<file path="src/rtl/clkdiv_pkg.sv">
// Shared constants for the clkdiv_bank divider bank and its channels.
package clkdiv_pkg;

  localparam logic MODE_TOGGLE = 1'b0;
  localparam logic MODE_PULSE  = 1'b1;

  localparam int unsigned DEFAULT_HP = 4166;
  localparam int unsigned MAX_CH     = 16;

  // Channel-select width; a single-channel bank still carries a 1-bit select.
  function automatic int unsigned ch_sel_w(input int unsigned n);
    return (n > 1) ? $clog2(n) : 1;
  endfunction

endpackage

</file>
<file path="src/rtl/clkdiv_channel.sv">
// One divider channel: counter, active/pending configuration and terminal-count output logic.
module clkdiv_channel
  import clkdiv_pkg::*;
#(
  parameter int unsigned DIV_W      = 16,
  parameter int unsigned DEFAULT_HP = clkdiv_pkg::DEFAULT_HP
) (
  input  logic             clkin,
  input  logic             ncr,
  input  logic             en,
  input  logic             sync,
  input  logic             wr,
  input  logic [DIV_W-1:0] wr_hp,
  input  logic             wr_mode,
  output logic             clk_out,
  output logic             tick,
  output logic             pend
);

  logic [DIV_W-1:0] count, count_nxt;
  logic [DIV_W-1:0] act_hp, act_hp_nxt;
  logic [DIV_W-1:0] pnd_hp, pnd_hp_nxt;
  logic             act_mode, act_mode_nxt;
  logic             pnd_mode, pnd_mode_nxt;
  logic             pend_nxt, clk_nxt, tick_nxt;
  logic             restart_c, terminal_c, apply_c;

  // Next-state: pending config is only adopted on a period boundary, so outputs never runt.
  always_comb begin
    restart_c    = sync || !en;
    terminal_c   = !restart_c && (count == act_hp);
    apply_c      = pend && (restart_c || terminal_c);

    count_nxt    = count + DIV_W'(1);
    clk_nxt      = (act_mode == MODE_TOGGLE) ? clk_out : 1'b0;
    tick_nxt     = terminal_c;
    act_hp_nxt   = act_hp;
    act_mode_nxt = act_mode;
    pnd_hp_nxt   = pnd_hp;
    pnd_mode_nxt = pnd_mode;
    pend_nxt     = pend;

    if (restart_c) begin
      count_nxt = '0;
      clk_nxt   = 1'b0;
    end else if (terminal_c) begin
      count_nxt = '0;
      clk_nxt   = (act_mode == MODE_TOGGLE) ? ~clk_out : 1'b1;
    end

    if (apply_c) begin
      act_hp_nxt   = pnd_hp;
      act_mode_nxt = pnd_mode;
      pend_nxt     = 1'b0;
    end

    // A write racing an application lands after it and stays pending.
    if (wr) begin
      pnd_hp_nxt   = wr_hp;
      pnd_mode_nxt = wr_mode;
      pend_nxt     = 1'b1;
    end
  end

  always_ff @(posedge clkin or negedge ncr) begin
    if (!ncr) begin
      count    <= '0;
      act_hp   <= DIV_W'(DEFAULT_HP);
      pnd_hp   <= DIV_W'(DEFAULT_HP);
      act_mode <= MODE_TOGGLE;
      pnd_mode <= MODE_TOGGLE;
      pend     <= 1'b0;
      clk_out  <= 1'b0;
      tick     <= 1'b0;
    end else begin
      count    <= count_nxt;
      act_hp   <= act_hp_nxt;
      pnd_hp   <= pnd_hp_nxt;
      act_mode <= act_mode_nxt;
      pnd_mode <= pnd_mode_nxt;
      pend     <= pend_nxt;
      clk_out  <= clk_nxt;
      tick     <= tick_nxt;
    end
  end

endmodule

</file>
<file path="src/rtl/clkdiv_bank.sv">
// N-channel programmable clock divider bank: config write decode and sync fan-out.
module clkdiv_bank
  import clkdiv_pkg::*;
#(
  parameter int unsigned N_CH       = 2,
  parameter int unsigned DIV_W      = 16,
  parameter int unsigned DEFAULT_HP = clkdiv_pkg::DEFAULT_HP,
  parameter int unsigned CH_W       = ch_sel_w(N_CH)
) (
  input  logic             clkin,
  input  logic             ncr,
  input  logic [N_CH-1:0]  en,
  input  logic             sync,
  input  logic             cfg_we,
  input  logic [CH_W-1:0]  cfg_ch,
  input  logic [DIV_W-1:0] cfg_hp,
  input  logic             cfg_mode,
  output logic [N_CH-1:0]  clk_out,
  output logic [N_CH-1:0]  tick,
  output logic [N_CH-1:0]  cfg_pend
);

  if (N_CH < 1 || N_CH > MAX_CH) begin : g_bad_n_ch
    $error("clkdiv_bank: N_CH out of range");
  end

  logic ch_ok_c;

  // Writes to channel numbers beyond the bank are dropped.
  assign ch_ok_c = cfg_we && (32'(cfg_ch) < N_CH);

  for (genvar i = 0; i < N_CH; i++) begin : g_ch
    logic wr_c;
    assign wr_c = ch_ok_c && (cfg_ch == CH_W'(i));

    clkdiv_channel #(
      .DIV_W      (DIV_W),
      .DEFAULT_HP (DEFAULT_HP)
    ) u_ch (
      .clkin   (clkin),
      .ncr     (ncr),
      .en      (en[i]),
      .sync    (sync),
      .wr      (wr_c),
      .wr_hp   (cfg_hp),
      .wr_mode (cfg_mode),
      .clk_out (clk_out[i]),
      .tick    (tick[i]),
      .pend    (cfg_pend[i])
    );
  end

endmodule

</file>
<file path="config.mk">
export PLATFORM = asap7
export DESIGN_NAME = clkdiv_bank
export DESIGN_NICKNAME = d
export VERILOG_FILES = /design/src/rtl/clkdiv_pkg.sv /design/src/rtl/clkdiv_channel.sv /design/src/rtl/clkdiv_bank.sv
export SDC_FILE = /design/constraint.sdc
export NUM_CORES = 1
export LEC_CHECK = 0
export BUFFER_PORTS_ARGS = -buffer_cell BUFx2_ASAP7_75t_R
export CAP_MARGIN = 0
export CORE_MARGIN = 1.2
export CORE_UTILIZATION = 65
export CORNER = TC
export CTS_CLUSTER_DIAMETER = 15
export CTS_CLUSTER_SIZE = 12
export DETAILED_ROUTE_END_ITERATION = 6
export PLACE_DENSITY = 0.86
export SKIP_LAST_GASP = 1
export SYNTH_ARGS = -nofsm -noshare
export SYNTH_HDL_FRONTEND = slang
export SYNTH_SLANG_ARGS = --single-unit
</file>
<file path="constraint.sdc">
# times in ps, capacitances in fF
create_clock -name clkin -period 810 [get_ports clkin]
set_input_delay 81 -clock clkin [delete_from_list [all_inputs] [get_ports clkin]]
set_output_delay 81 -clock clkin [all_outputs]
set_load 1 [all_outputs]
</file>
; ---- After elaboration in Yosys (flattened, before gate mapping)
; Cells that the tools add are included.
; Widths: inputs -> output; s select.
[word_totals]
reg_bits = 106
out_inout_bits = 6
input_bits = 24
elab_cells = 57
[op_classes]
n_reduce_logical = 18
bitwise = 3
muxes = 16
eq_ne = 2
add_sub_neg = 2
[op_table]
columns = cell, count
row1 = $mux 16, 4
row2 = $add 16x1->16 const B, 2
row3 = $eq 16x16->1, 2
row4 = $mux 1, 12
row5 = $logic_and 1x1->1, 6
row6 = $reduce_bool 3->1, 2
row7 = $logic_not 1->1, 4
row8 = $logic_or 1x1->1, 4
row9 = $reduce_bool 2->1, 2
row10 = $not 1->1, 3

; ---- Logic depth before layout (Yosys ltp)
; Gate-level depths: netlist of the first run.
[depth]
depth_word = 8
mapped_depth = 7

; ---- By module
; From an unflattened synthesis of the first run, not the netlist that was laid out.
[unflattened]
hier_cells = 537
area_unflattened_um2 = 81.590
[by_module_without_submodules]
columns = module, n_inst, cells_per_inst, area_each_um2
row1 = clkdiv_channel, 2, 267, 40.649
row2 = clkdiv_bank, 1, 3, 0.292

; ---- Least setup slack after synthesis of the first run
; Ideal clock, no wire load.
[synth_timing]
kind = reg2reg
from = register g_ch[0].u_ch.count[1]
to = register g_ch[0].u_ch.count[15]
setup_ps = 18.5
synth_period_minus_slack_ps = 333.5
arrival_ps = 315.0
path_slack_ps = 476.5
stages_incl_launch_ff = 6
path_cell_list = DFFASRHQNx1 -> OR5x1 -> OR5x1 -> OR5x1 -> XOR2x2 -> AND2x4
[synth_via]
elab_chain_len = 4
word_cells_on_any_way = 5
classes_between = add/sub: 1 / eq/ne: 1 / mux: 2 / reduce/logical: 1
[synth_lines]
columns = element, line
row1 = from (decl), clkdiv_channel.sv:20  ; logic [DIV_W-1:0] count, count_nxt;
row2 = from (signal assigned), clkdiv_channel.sv:76  ; count <= count_nxt;
row3 = branches (longest 2 deep; another with $add 16x1->16), -
row4 = $mux 16 *, clkdiv_channel.sv:46  ; end else if (terminal_c) begin
row5 = $mux 16 *, clkdiv_channel.sv:43  ; if (restart_c) begin
row6 = named net g_ch[0].u_ch.count_nxt[15], clkdiv_channel.sv:20
; Mark *: on every way through the listed nets, which the timed path passes.
; A chain may end at the register's enable or synchronous reset.

; ---- Worst setup path after layout of the first run
[layout_timing]
from = register g_ch[0].u_ch.pend
to = output cfg_pend[0]
[layout_rtl]
columns = element, line
row1 = from (decl), clkdiv_channel.sv:17  ; output logic pend
row2 = from (signal assigned), clkdiv_channel.sv:81  ; pend <= pend_nxt;
row3 = to (decl), clkdiv_bank.sv:20  ; output logic [N_CH-1:0] cfg_pend
; No word-level cell between the ends.

==> summary.md, run 1 <==
| Metric | Value |
|---|---|
| Outcome | finished, final reports clean |
| Port bufs | 29 |
| Startpoint class of the critical path | flop |
| Switching share of power | 35.3% |
| N_diodes | 0 |
| Crit path required time | 729 ps |
| Worst Setup SP | g_ch[0].u_ch.pend$_DFFE_PN0P_ |
| Ys flop type | DFFASRHQNx1 |
| Grt total ovfl | 0 |
| Via count | 5202 |
| Clk slew on worst S/H paths | 32 ps |
| Post-CTS Hold Fix Bufs | 0 |
| Final setup viols | 0 |
| Crit path capture type | output pin |
| Critical path class | reg -> out |
| Vias in the first global route | 4892 |
| Fin Hold WS | 29.1 ps |
| Tmin final | 484 ps |
| Die area | 190 µm² |
| Vias per cell | 7.21 |
| Final hold viol count | 0 |
| Detailed Place HPWL | 1040 µm |
| M2 wire length | 514 µm |
| Largest net degree at the start of global routing | 65 |
| Number of post-CTS setup repair buffers | 0 |
| Final net count | 658 |
| Clock Path Buffers | 2 |
| R2R Path Start | g_ch[0].u_ch.pend$_DFFE_PN0P_ |
| Sequential fraction of the synthesis area | 47.8% |
| Peak supply drop | 0.00230 V |
| Max FO, Critical Path | 19 |
| CTS resizes | 0 |
| Total power | 0.327 mW |
| Starting DRT DRC Count | 146 |
| Post-synth cell types | 29 |
| Tcrit/Tclk final | 59.8% |
| Ys async rst share | 100% |
| Die width | 13.8 µm |
| Relative slew margins | 20.2% |
| Drt drc | 0 |
| Core ar. | 125 µm² |
| DR WL M4 | 162 µm |
| TritonRoute pass-1 iters | 4 |
| Leak | 53.8 nW |
| Gr usage total | 9.48% |
| Final Routed Wirelength | 1430 µm |
| First-pass GRT wire length | 2400 µm |
| Least-Margin Pin Slew | 255 ps |
| Clk Latency, worst-skew pair | 69 ps |
| Std-Cell Rows | 41 |
| R2R Setup Slk | 439 ps |
| Post-Syn Area per Cell | 0.161 µm² |
| Post-layout util | 74.4% |
| Synth-to-layout area growth | 10.5% |
| Inserted Clock Buffers | 9 |
| Power density cells | 3520 mW/mm² |
| Clock Skew | 5.72 ps |
| YS warnings | 1 |
| IO Pins | 30 |
| CTS root buffer | BUFx4 |
| Sequential share of power | 49.3% |
| HP Class | in -> reg |
| Initial core utilization | 67.3% |
| M3 routed WL | 733 µm |
| TNS Setup | 0 ps |
| Syn Inst Count | 522 |
| Post-detailed-route count of antenna-violating nets | 0 |
| Drt wl/cell | 1.98 µm |
| Net Switching | 0.115 mW |
| Power Internal | 0.212 mW |
| RSZ-0062 raised after global routing | false |
| Seq cells post-synth | 106 |
| Worst Hold Launch | cfg_hp[9] |
| Clock power frac | 26.0% |
| Clock sink count | 106 |
| Fmax achieved | 2.07 GHz |
| Most frequent cells in the layout | 106 x DFFASRHQNx1, 106 x TIEHIx1, 70 x NAND2x1, 51 x AND2x2, 38 x AND3x1 |
| CTS tree | done |
| Vert. Die Dim | 13.8 µm |
| Cell Area, Synth | 84.1 µm² |
| Comb power frac | 24.6% |
| Share of cells above drive strength 1 | 25.7% |
| Final GP Congestion | 0.552 |
| Critical Path AT | 403 ps |
| Slew Viols, Final | 0 |
| Number of max-cap violations | 0 |
| Max H-tree Level | 3 |
[metrics by stage]
stage | worst slack, ps | instances | area [µm²]
2_1_floorplan | 476 | 627 | 88.7
3_3_place_gp | 399 | 705 | 90.8
3_5_place_dp | 393 | 705 | 90.8
4_1_cts | 328 | 721 | 93.0
5_1_grt | 306 | 721 | 93.0
6_report | 326 | 721 | 93.0
[state kept, by name, indices dropped and copies added (netlist names)]
name                cells
g_ch.u_ch.act_hp       32
g_ch.u_ch.act_mode      2
g_ch.u_ch.clk_out       2
g_ch.u_ch.count        32
g_ch.u_ch.pend          2
g_ch.u_ch.pnd_hp       32
g_ch.u_ch.pnd_mode      2
g_ch.u_ch.tick          2
[metal layers]
layer | up-vias | track usage [%] | part of all wire [%]
M1 | 1903 | - | -
M2 | 2929 | 23.0 | 36
M3 | 345 | 18.8 | 51
M4 | 25 | 3.13 | 11
M5 | 0 | 1.66 | 1.2
M6 | 0 | 0 | 0
M7 | - | 0 | 0
[cells by family (layout without fill, tap and decap cells)]
family | count (synthesis) | after routing | synth area share [%]
buffers and inverters | 53 | 65 | 3.95
xor gates and xnor gates | 32 | 32 | 6.10
and+or+nand+nor | 235 | 235 | 25.2
DFF | 106 | 106 | 47.8
other | 1 | 106 | 0.0520
AOI/OAI and AO/OA | 95 | 95 | 17.0
[final timing paths]
check | to | cells past startpoint
max | cfg_pend[0] | 2
min | g_ch[0].u_ch.pnd_hp[9]$_DFFE_PN0P_ | 2
max in group asynchronous | g_ch[1].u_ch.pnd_hp[2]$_DFFE_PN1P_ | 2
max reg2reg | g_ch[0].u_ch.act_hp[11]$_DFFE_PN0P_ | 3
min in group asynchronous | g_ch[0].u_ch.act_hp[15]$_DFFE_PN0P_ | 1
min reg2reg | g_ch[1].u_ch.pnd_hp[2]$_DFFE_PN1P_ | 2
[synth_stat cells, types with 7 or more instances]
library cell,count,area (µm²)
OAI21x1,8,0.933
NOR2x1,35,3.06
AND2x2,51,4.46
BUFx2,33,2.41
AO21x1,34,2.97
OR4x1,10,1.02
OR2x2,7,0.612
NAND2x1,70,6.12
INVx1,19,0.831
OR3x1,14,1.22
AND3x1,38,3.32
AOI221x1,17,3.47
OA221x2,17,3.97
DFFASRHQNx1,106,40.2
XOR2x2,28,4.49
[critical path, cell delays in order, from the launching register on]
cell         delay, ps
DFFASRHQNx1        143
INVx1              129
BUFx2               53
[final cells by class]
class                           instances  area (µm²)
Clock buffer                           11        1.20
Clock inverter                          5       0.962
Fill cell                             580        32.0
Inverter                               19       0.831
Multi-Input combinational cell        362        40.6
Sequential cell                       106        40.2
Tap cell                               82        2.39
Tie cell                              106        4.64
Timing Repair Buffer                   30        2.22
[power by group through the flow]
stage          sequential (mW)  combinational (mW)  clock (mW)
6_report                 0.162              0.0806      0.0852
5_1_grt                  0.163              0.0848      0.0908
4_1_cts                  0.162              0.0804      0.0868
3_5_place_dp             0.165              0.0801           0
3_3_place_gp             0.165              0.0786           0
2_1_floorplan            0.160              0.0723           0
Note: power is estimated with default switching activity, not from simulation.
==> run 2: changes to the inputs <==
--- a/config.mk
+++ b/config.mk
@@ -5,15 +5,16 @@
 export SDC_FILE = /design/constraint.sdc
 export NUM_CORES = 1
 export LEC_CHECK = 0
+export ABC_AREA = 1
 export BUFFER_PORTS_ARGS = -buffer_cell BUFx2_ASAP7_75t_R
 export CAP_MARGIN = 0
 export CORE_MARGIN = 1.2
-export CORE_UTILIZATION = 65
+export CORE_UTILIZATION = 63
 export CORNER = TC
 export CTS_CLUSTER_DIAMETER = 15
 export CTS_CLUSTER_SIZE = 12
 export DETAILED_ROUTE_END_ITERATION = 6
-export PLACE_DENSITY = 0.86
+export PLACE_DENSITY = 0.83
 export SKIP_LAST_GASP = 1
 export SYNTH_ARGS = -nofsm -noshare
 export SYNTH_HDL_FRONTEND = slang
==> constraint.sdc (replaced) <==
# times in ps, capacitances in fF
create_clock -name clkin -period 490 [get_ports clkin]
set_input_delay 49 -clock clkin [delete_from_list [all_inputs] [get_ports clkin]]
set_output_delay 49 -clock clkin [all_outputs]
set_load 1 [all_outputs]
==> summary.md, run 2 <==
| Metric | Value |
|---|---|
| Outcome | finished, final reports clean |
| Largest net degree at the start of global routing | 49 (-25%) |
| Crit path largest cell delay | 99 ps (-44 ps) |
| Ys flop type | DFFASRHQNx1 |
| YS warnings | 1 (unchanged) |
| Area of the multi-input gates | 57.3 µm² (+41%) |
| Vias in the first global route | 5961 (+22%) |
| Drt drc | 0 (unchanged) |
| Worst path bufs/invs | 1 (-1) |
| Die width | 15.5 µm (+12%) |
| Peak supply drop | 0.00219 V (-4.9%) |
| Power density cells | 5460 mW/mm² (+55%) |
| Sequential share of power | 40.0% (-9.3 points) |
| Seq cells post-synth | 106 (unchanged) |
| Slew Viols, Final | 0 (unchanged) |
| Max FO, Critical Path | 16 (-3) |
| Crit path required time | 542 ps (-187 ps) |
| Worst Setup SP | g_ch[1].u_ch.count[7]$_DFF_PN0_ |
| Post-detailed-route count of antenna-violating nets | 0 (unchanged) |
| Most frequent cells in the layout | 113 x INVx1, 106 x DFFASRHQNx1, 106 x TIEHIx1, 96 x NAND2x1, 81 x NOR2x1 |
| HP Class | in -> async |
| Grt total ovfl | 0 (unchanged) |
| M2 wire length | 697 µm (+36%) |
| Via count | 6566 (+26%) |
| Tmin final | 368 ps |
| Share of cells above drive strength 1 | 20.2% (-5.5 points) |
| Synth-to-layout area growth | 8.69% |
| Post-Syn Area per Cell | 0.142 µm² (-12%) |
| Critical Path AT | 419 ps (+16 ps) |
| Gr usage total | 9.41% (-0.073 points) |
| Die area | 239 µm² (+26%) |
| R2R Path Start | g_ch[1].u_ch.count[7]$_DFF_PN0_ |
| Final setup viols | 0 (unchanged) |
| Pre-CTS setup slack | 137 ps (-256 ps) |
| RSZ-0062 raised after global routing | false |
| Number of post-CTS setup repair buffers | 0 (unchanged) |
| Startpoint class of the critical path | flop |
| Final Routed Wirelength | 1810 µm (+27%) |
| Vias per cell | 6.66 (-7.7%) |
| Detailed Place HPWL | 1400 µm (+35%) |
| Least-Margin Pin Slew | 193 ps (-62.3 ps) |
| Most frequent cell after synthesis | INVx1 |
| CTS tree | done |
| Clk slew on worst S/H paths | 34 ps (+2 ps) |
| Cell Area, Synth | 107 µm² (+28%) |
| CP max stage cell | DFFASRHQNx1 |
| Core ar. | 165 µm² (+32%) |
| Critical path class | reg -> reg |
| Fin area | 117 µm² (+26%) |
| Clock sink count | 106 (unchanged) |
| Initial core utilization | 65.0% (-2.3 points) |
| Clk Latency, worst-skew pair | 69 ps (about the same) |
| Largest regs | g_ch.u_ch.act_hp (32), g_ch.u_ch.count (32), g_ch.u_ch.pnd_hp (32) |
| Leak | 72.4 nW (+35%) |
| IO Pins | 30 (unchanged) |
| Comb power frac | 37.8% (+13 points) |
| Crit path depth | 8 (+6) |
| Top cell type's share of synthesized area | 37.4% (-10 points) |
| Final GP Congestion | 0.591 (+7.1%) |
| Fin Hold WS | 0.0860 ps (-29.0 ps) |
| Final hold viol count | 0 (unchanged) |
| Power Internal | 0.370 mW (+74%) |
| DR WL M4 | 183 µm (+13%) |
| Post-synth cell types | 36 (+24%) |
| CTS root buffer | BUFx4 |
| Cells after DPL | 952 (+35%) |
| Worst R2R Path Depth | 8 (+5) |
| TritonRoute pass-1 iters | 4 (unchanged) |
| Total power | 0.638 mW (+95%) |
| Port bufs | 29 (unchanged) |
| Std-Cell Rows | 47 (+15%) |
| Max H-tree Level | 3 (unchanged) |
| Crit path capture type | flop |
| Vert. Die Dim | 15.5 µm (+12%) |
| Final setup margin | 122 ps (-203 ps) |
| Commonest cells post-synth | 113 x INVx1, 106 x DFFASRHQNx1, 96 x NAND2x1, 81 x NOR2x1, 42 x AO21x1 |
| Tcrit/Tclk final | 75.0% |
| TNS Setup | 0 ps (unchanged) |
| Drt wl/cell | 1.83 µm (-7.4%) |
| First-pass GRT wire length | 2950 µm (+23%) |
| Fmax achieved | 2.72 GHz |
| Sequential fraction of the synthesis area | 37.4% (-10 points) |
| Syn Inst Count | 758 (+45%) |
| Filler cells | 759 (+31%) |
| Largest area contributor in the netlist | DFFASRHQNx1 |
| Reg area | 40.2 µm² (unchanged) |
| N_diodes | 0 (unchanged) |
| Dominant delay contributor by cell family on the critical path | flip-flops |
| Inserted Clock Buffers | 9 (unchanged) |
| Final net count | 911 (+38%) |
| Worst-path cell chain | XOR2x2 -> NOR2x1 -> NAND2x1 -> NOR2x1 -> AOI21x1 -> BUFx6f -> OAI21x1 -> NAND2x1 |
| Switching share of power | 42.0% (+6.7 points) |
| Post-layout util | 70.7% (-3.7 points) |
| Relative slew margins | 39.7% (+19 points) |
| Ys async rst share | 100% (unchanged) |
| Most common cell after layout, fill and taps aside | INVx1 |
| M3 routed WL | 901 µm (+23%) |
| Starting DRT DRC Count | 149 (+2.1%) |
| Layout Cells excl Fill | 986 (+37%) |
| Clock Skew | 5.59 ps (-0.130 ps) |
| Clock Path Buffers | 2 (unchanged) |
| Net Switching | 0.268 mW (+130%) |
| Largest cells by area after synthesis | DFFASRHQNx1 37%, NAND2x1 7.8%, NOR2x1 6.6% |
| Placed Instance Area | 113 µm² (+25%) |
| Number of max-cap violations | 0 (unchanged) |
| Clock power frac | 22.2% (-3.8 points) |
run 2: cell types whose count changed in the layout (fill, tap and decap cells not counted), sizes merged, moves of 33 or more:
| cell | before | now |
|---|---|---|
| INV | 22 | 118 |
| NAND2 | 70 | 112 |
| AND2 | 52 | 12 |
| NOR2 | 35 | 82 |
| OAI21 | 8 | 41 |
| NAND3 | 0 | 44 |
run 2: kinds of logic (layout without fill, tap and decap cells):
| family | Yosys count | after routing | synth area share, % |
|---|---|---|---|
| and+or+nand+nor | 311 | 311 | 31.4 |
| DFF | 106 | 106 | 37.4 |
| xor gates and xnor gates | 69 | 69 | 10.6 |
| buffers and inverters | 159 | 188 | 9.20 |
| other | 1 | 106 | 0.0407 |
| AOI/OAI and AO/OA | 112 | 112 | 11.3 |
run 2: worst paths after layout:
check	endpoint	slack [ps]
worst min register to register	g_ch[0].u_ch.pnd_hp[11]$_DFFE_PN0P_	72
worst min-delay path	g_ch[1].u_ch.count[13]$_DFF_PN0_	0.09
max in group asynchronous	g_ch[0].u_ch.act_hp[2]$_DFFE_PN1P_	333
min in group clkin	g_ch[1].u_ch.pnd_hp[7]$_DFFE_PN0P_	14
worst max register to register	g_ch[1].u_ch.act_hp[12]$_DFFE_PN1P_	122
worst max-delay path	g_ch[1].u_ch.act_hp[12]$_DFFE_PN1P_	122
run 2: layout make-up:
class	count	area share, %
multi-input cells	492	49.1
well taps	94	2.35
inverters	115	4.33
clock buffers	10	0.849
repair buffers	57	3.85
flip-flops and latches	106	34.4
tie cells	106	3.97
clock inverters	6	1.15
run 2: repair_timing:
action | CTS | global route
resized for setup | 0 | 0
hold buffers | 18 | 0
hold endpoints to repair | 19 | 0
run 2: routing by layer:
layer  part of all wire (%)  vias to the layer above  GRT usage, %
M4                       10                       29          1.70
M6                        0                        0             0
M3                       50                      394          18.5
M7                        0                        -             0
M2                       39                     3671          23.8
M1                        -                     2472             -
M5                      1.4                        0          1.99
run 2: power groups by stage:
| stage | logic [mW] | registers, mW | clock network [mW] |
|---|---|---|---|
| 2_1_floorplan | 0.218 | 0.253 | 0 |
| 3_3_place_gp | 0.234 | 0.260 | 0 |
| 3_5_place_dp | 0.237 | 0.261 | 0 |
| 4_1_cts | 0.241 | 0.254 | 0.143 |
| 5_1_grt | 0.253 | 0.257 | 0.151 |
| 6_report | 0.241 | 0.255 | 0.142 |
==> run 3: changes to the inputs <==
--- a/config.mk
+++ b/config.mk
@@ -9,12 +9,12 @@
 export BUFFER_PORTS_ARGS = -buffer_cell BUFx2_ASAP7_75t_R
 export CAP_MARGIN = 0
 export CORE_MARGIN = 1.2
-export CORE_UTILIZATION = 63
+export CORE_UTILIZATION = 57
 export CORNER = TC
 export CTS_CLUSTER_DIAMETER = 15
 export CTS_CLUSTER_SIZE = 12
 export DETAILED_ROUTE_END_ITERATION = 6
-export PLACE_DENSITY = 0.83
+export PLACE_DENSITY = 0.79
 export SKIP_LAST_GASP = 1
 export SYNTH_ARGS = -nofsm -noshare
 export SYNTH_HDL_FRONTEND = slang
==> constraint.sdc (replaced) <==
# times in ps, capacitances in fF
create_clock -name clkin -period 320 [get_ports clkin]
set_input_delay 32 -clock clkin [delete_from_list [all_inputs] [get_ports clkin]]
set_output_delay 32 -clock clkin [all_outputs]
set_load 1 [all_outputs]
==> summary.md, run 3 (same netlist as run 2, synthesis figures left out) <==
| Metric | Value |
|---|---|
| Worst Setup SP | g_ch[0].u_ch.count[3]$_DFF_PN0_ |
| First-pass GRT wire length | 3060 µm (+3.8%) |
| Filler cells | 955 (+26%) |
| Crit path capture type | flop |
| Grt total ovfl | 0 (unchanged) |
| Outcome | finished, final reports clean |
| Slew Viols, Final | 0 (unchanged) |
| Final net count | 948 (+4.1%) |
| Most frequent cells in the layout | 113 x INVx1, 106 x DFFASRHQNx1, 106 x TIEHIx1, 96 x NAND2x1, 81 x NOR2x1 |
| Die width | 16.1 µm (+4.3%) |
| Port bufs | 29 (unchanged) |
| Final hold viol count | 0 (unchanged) |
| Vias in the first global route | 6059 (+1.6%) |
| Startpoint class of the critical path | flop |
| CP max stage cell | DFFASRHQNx1 |
| Largest regs | g_ch.u_ch.act_hp (32), g_ch.u_ch.count (32), g_ch.u_ch.pnd_hp (32) |
| Post-detailed-route count of antenna-violating nets | 0 (unchanged) |
| Number of max-cap violations | 0 (unchanged) |
| Worst-path cell chain | XOR2x2 -> NOR2x1 -> NAND2x1 -> NOR2x1 -> AOI21x1 -> BUFx6f -> OAI21x1 -> NAND2x2 |
| Cell mode on critical path | NOR2x1 |
| Total power | 0.995 mW (+56%) |
| Clk slew on worst S/H paths | 34 ps (about the same) |
| Final GP Congestion | 0.573 (-3.0%) |
| WHS Path Cells | 4 |
| TNS Setup | 0 ps (unchanged) |
| Leak | 77.4 nW (+6.9%) |
| Worst Hold Launch | cfg_ch |
| Fmax achieved | 3.30 GHz (+21%) |
| Gr usage total | 9.04% (-0.37 points) |
| Detailed Place HPWL | 1430 µm (+2.3%) |
| Final Routed Wirelength | 1870 µm (+3.4%) |
| CTS root buffer | BUFx4 |
| Share of cells above drive strength 1 | 23.4% (+3.2 points) |
| Most common cell after layout, fill and taps aside | INVx1 |
| Largest net degree at the start of global routing | 36 (-27%) |
| Via count | 6626 (+0.91%) |
| Worst R2R End | g_ch[0].u_ch.act_hp[7]$_DFFE_PN0P_ |
| Crit path largest cell delay | 86 ps (-13 ps) |
| Least-Margin Pin Slew | 164 ps (-29.5 ps) |
| Vert. Die Dim | 16.1 µm (+4.3%) |
| CTS tree | done |
| Tcrit/Tclk final | 94.7% (+20 points) |
| Worst Hold End | g_ch[0].u_ch.pend$_DFFE_PN0P_ |
| Clock Skew | 7.30 ps (+1.70 ps) |
| Drt wl/cell | 1.82 µm (-0.95%) |
| Clk Latency, worst-skew pair | 71 ps (about the same) |
| Number of post-CTS setup repair buffers | 0 (unchanged) |
| Final setup viols | 0 (unchanged) |
| Die area | 260 µm² (+8.9%) |
| HP Class | in -> reg |
| R2R Setup Slk | 17 ps (-106 ps) |
| IO Pins | 30 (unchanged) |
| Max H-tree Level | 3 (unchanged) |
| Critical path class | reg -> reg |
| Crit path required time | 371 ps (-170 ps) |
| Peak supply drop | 0.00297 V (+36%) |
| Std-Cell Rows | 50 (+6.4%) |
| Clock sink count | 106 (unchanged) |
| Post-layout util | 65.0% (-5.7 points) |
| Clock Path Buffers | 2 (unchanged) |
| Worst R2R Path Depth | 8 (unchanged) |
| Critical Path AT | 354 ps (-65 ps) |
| R2R Path Start | g_ch[0].u_ch.count[3]$_DFF_PN0_ |
| RSZ-0062 raised after global routing | false |
| N_diodes | 0 (unchanged) |
| Starting DRT DRC Count | 155 (+4.0%) |
| TritonRoute pass-1 iters | 4 (unchanged) |
| Relative slew margins | 48.9% (+9.2 points) |
| Tmin final | 303 ps (-64.4 ps) |
| Synth-to-layout area growth | 11.5% |
| Max FO, Critical Path | 33 (+17) |
| Drt drc | 0 (unchanged) |
| Initial core utilization | 58.2% (-6.8 points) |
| Power density cells | 8310 mW/mm² (+52%) |
| Inserted Clock Buffers | 9 (unchanged) |
| Core ar. | 184 µm² (+12%) |
| Vias per cell | 6.44 (-3.3%) |
==> run 3: power by group <==
| group | internal, mW | switching (mW) |
|---|---|---|
| clock network | 0.0751 | 0.150 |
| registers | 0.333 | 0.0539 |
| logic | 0.173 | 0.210 |
| total | 0.581 | 0.414 |
==> run 3: how the worst max path moves through the flow <==
| stage | endpoint | slack [ps] | cells after the start |
|---|---|---|---|
| floorplan | g_ch[0].u_ch.act_hp[5]$_DFFE_PN0P_ | 44 | 8 |
| finish | g_ch[0].u_ch.act_hp[7]$_DFFE_PN0P_ | 17 | 8 |
| detailed placement | g_ch[1].u_ch.act_hp[12]$_DFFE_PN1P_ | 25 | 9 |
| global route | g_ch[0].u_ch.act_hp[7]$_DFFE_PN0P_ | 9 | 8 |
| CTS | g_ch[0].u_ch.count[15]$_DFF_PN0_ | 25 | 6 |
| global placement | g_ch[1].u_ch.act_hp[12]$_DFFE_PN1P_ | 28 | 9 |
==> run 3: area by class of cell <==
type | instances | area, µm² | share of cell area [%]
Clock inverter | 6 | 0.889 | 0.742
Sequential cell | 106 | 40.2 | 33.5
Multi-Input combinational cell | 492 | 57.3 | 47.8
Inverter | 115 | 5.06 | 4.22
Tie cell | 106 | 4.64 | 3.87
Clock buffer | 10 | 1.09 | 0.913
Timing Repair Buffer | 94 | 7.73 | 6.45
Tap cell | 100 | 2.92 | 2.43
==> run 3: per-layer routing <==
metal,global-route usage [%],share of wire (%),vias up,routed length [µm]
M7,0,0,-,0
M6,0,0,0,0
M5,1.55,1.0,0,19
M4,1.97,8.2,19,154
M3,17.4,49,354,918
M2,23.3,42,3713,776
M1,-,-,2540,-
==> run 3: critical path: cells and delay by family, from the launching register on <==
| kind | cells | cell delay (ps) |
|---|---|---|
| AO/OA/AOI/OAI | 2 | 39 |
| XOR/XNOR | 1 | 48 |
| AND/OR/NAND/NOR | 4 | 58 |
| buffers and inverters | 1 | 37 |
| flip-flops | 1 | 86 |
==> run 3: per-stage QoR <==
step           hold WS (ps)  worst slack [ps]  instance area (µm²)  cells
2_1_floorplan          5.33              44.4                  112    863
3_3_place_gp           50.9              27.7                  115    975
3_5_place_dp           50.6              25.4                  115    975
4_1_cts                1.20              24.8                  120   1029
5_1_grt              0.0387              8.98                  120   1029
6_report               2.35              16.9                  120   1029
==> run 3: repair_timing <==
item,in CTS,in global routing
gates resized for setup,0,0
hold buffers,38,0
hold endpoints to repair,64,0
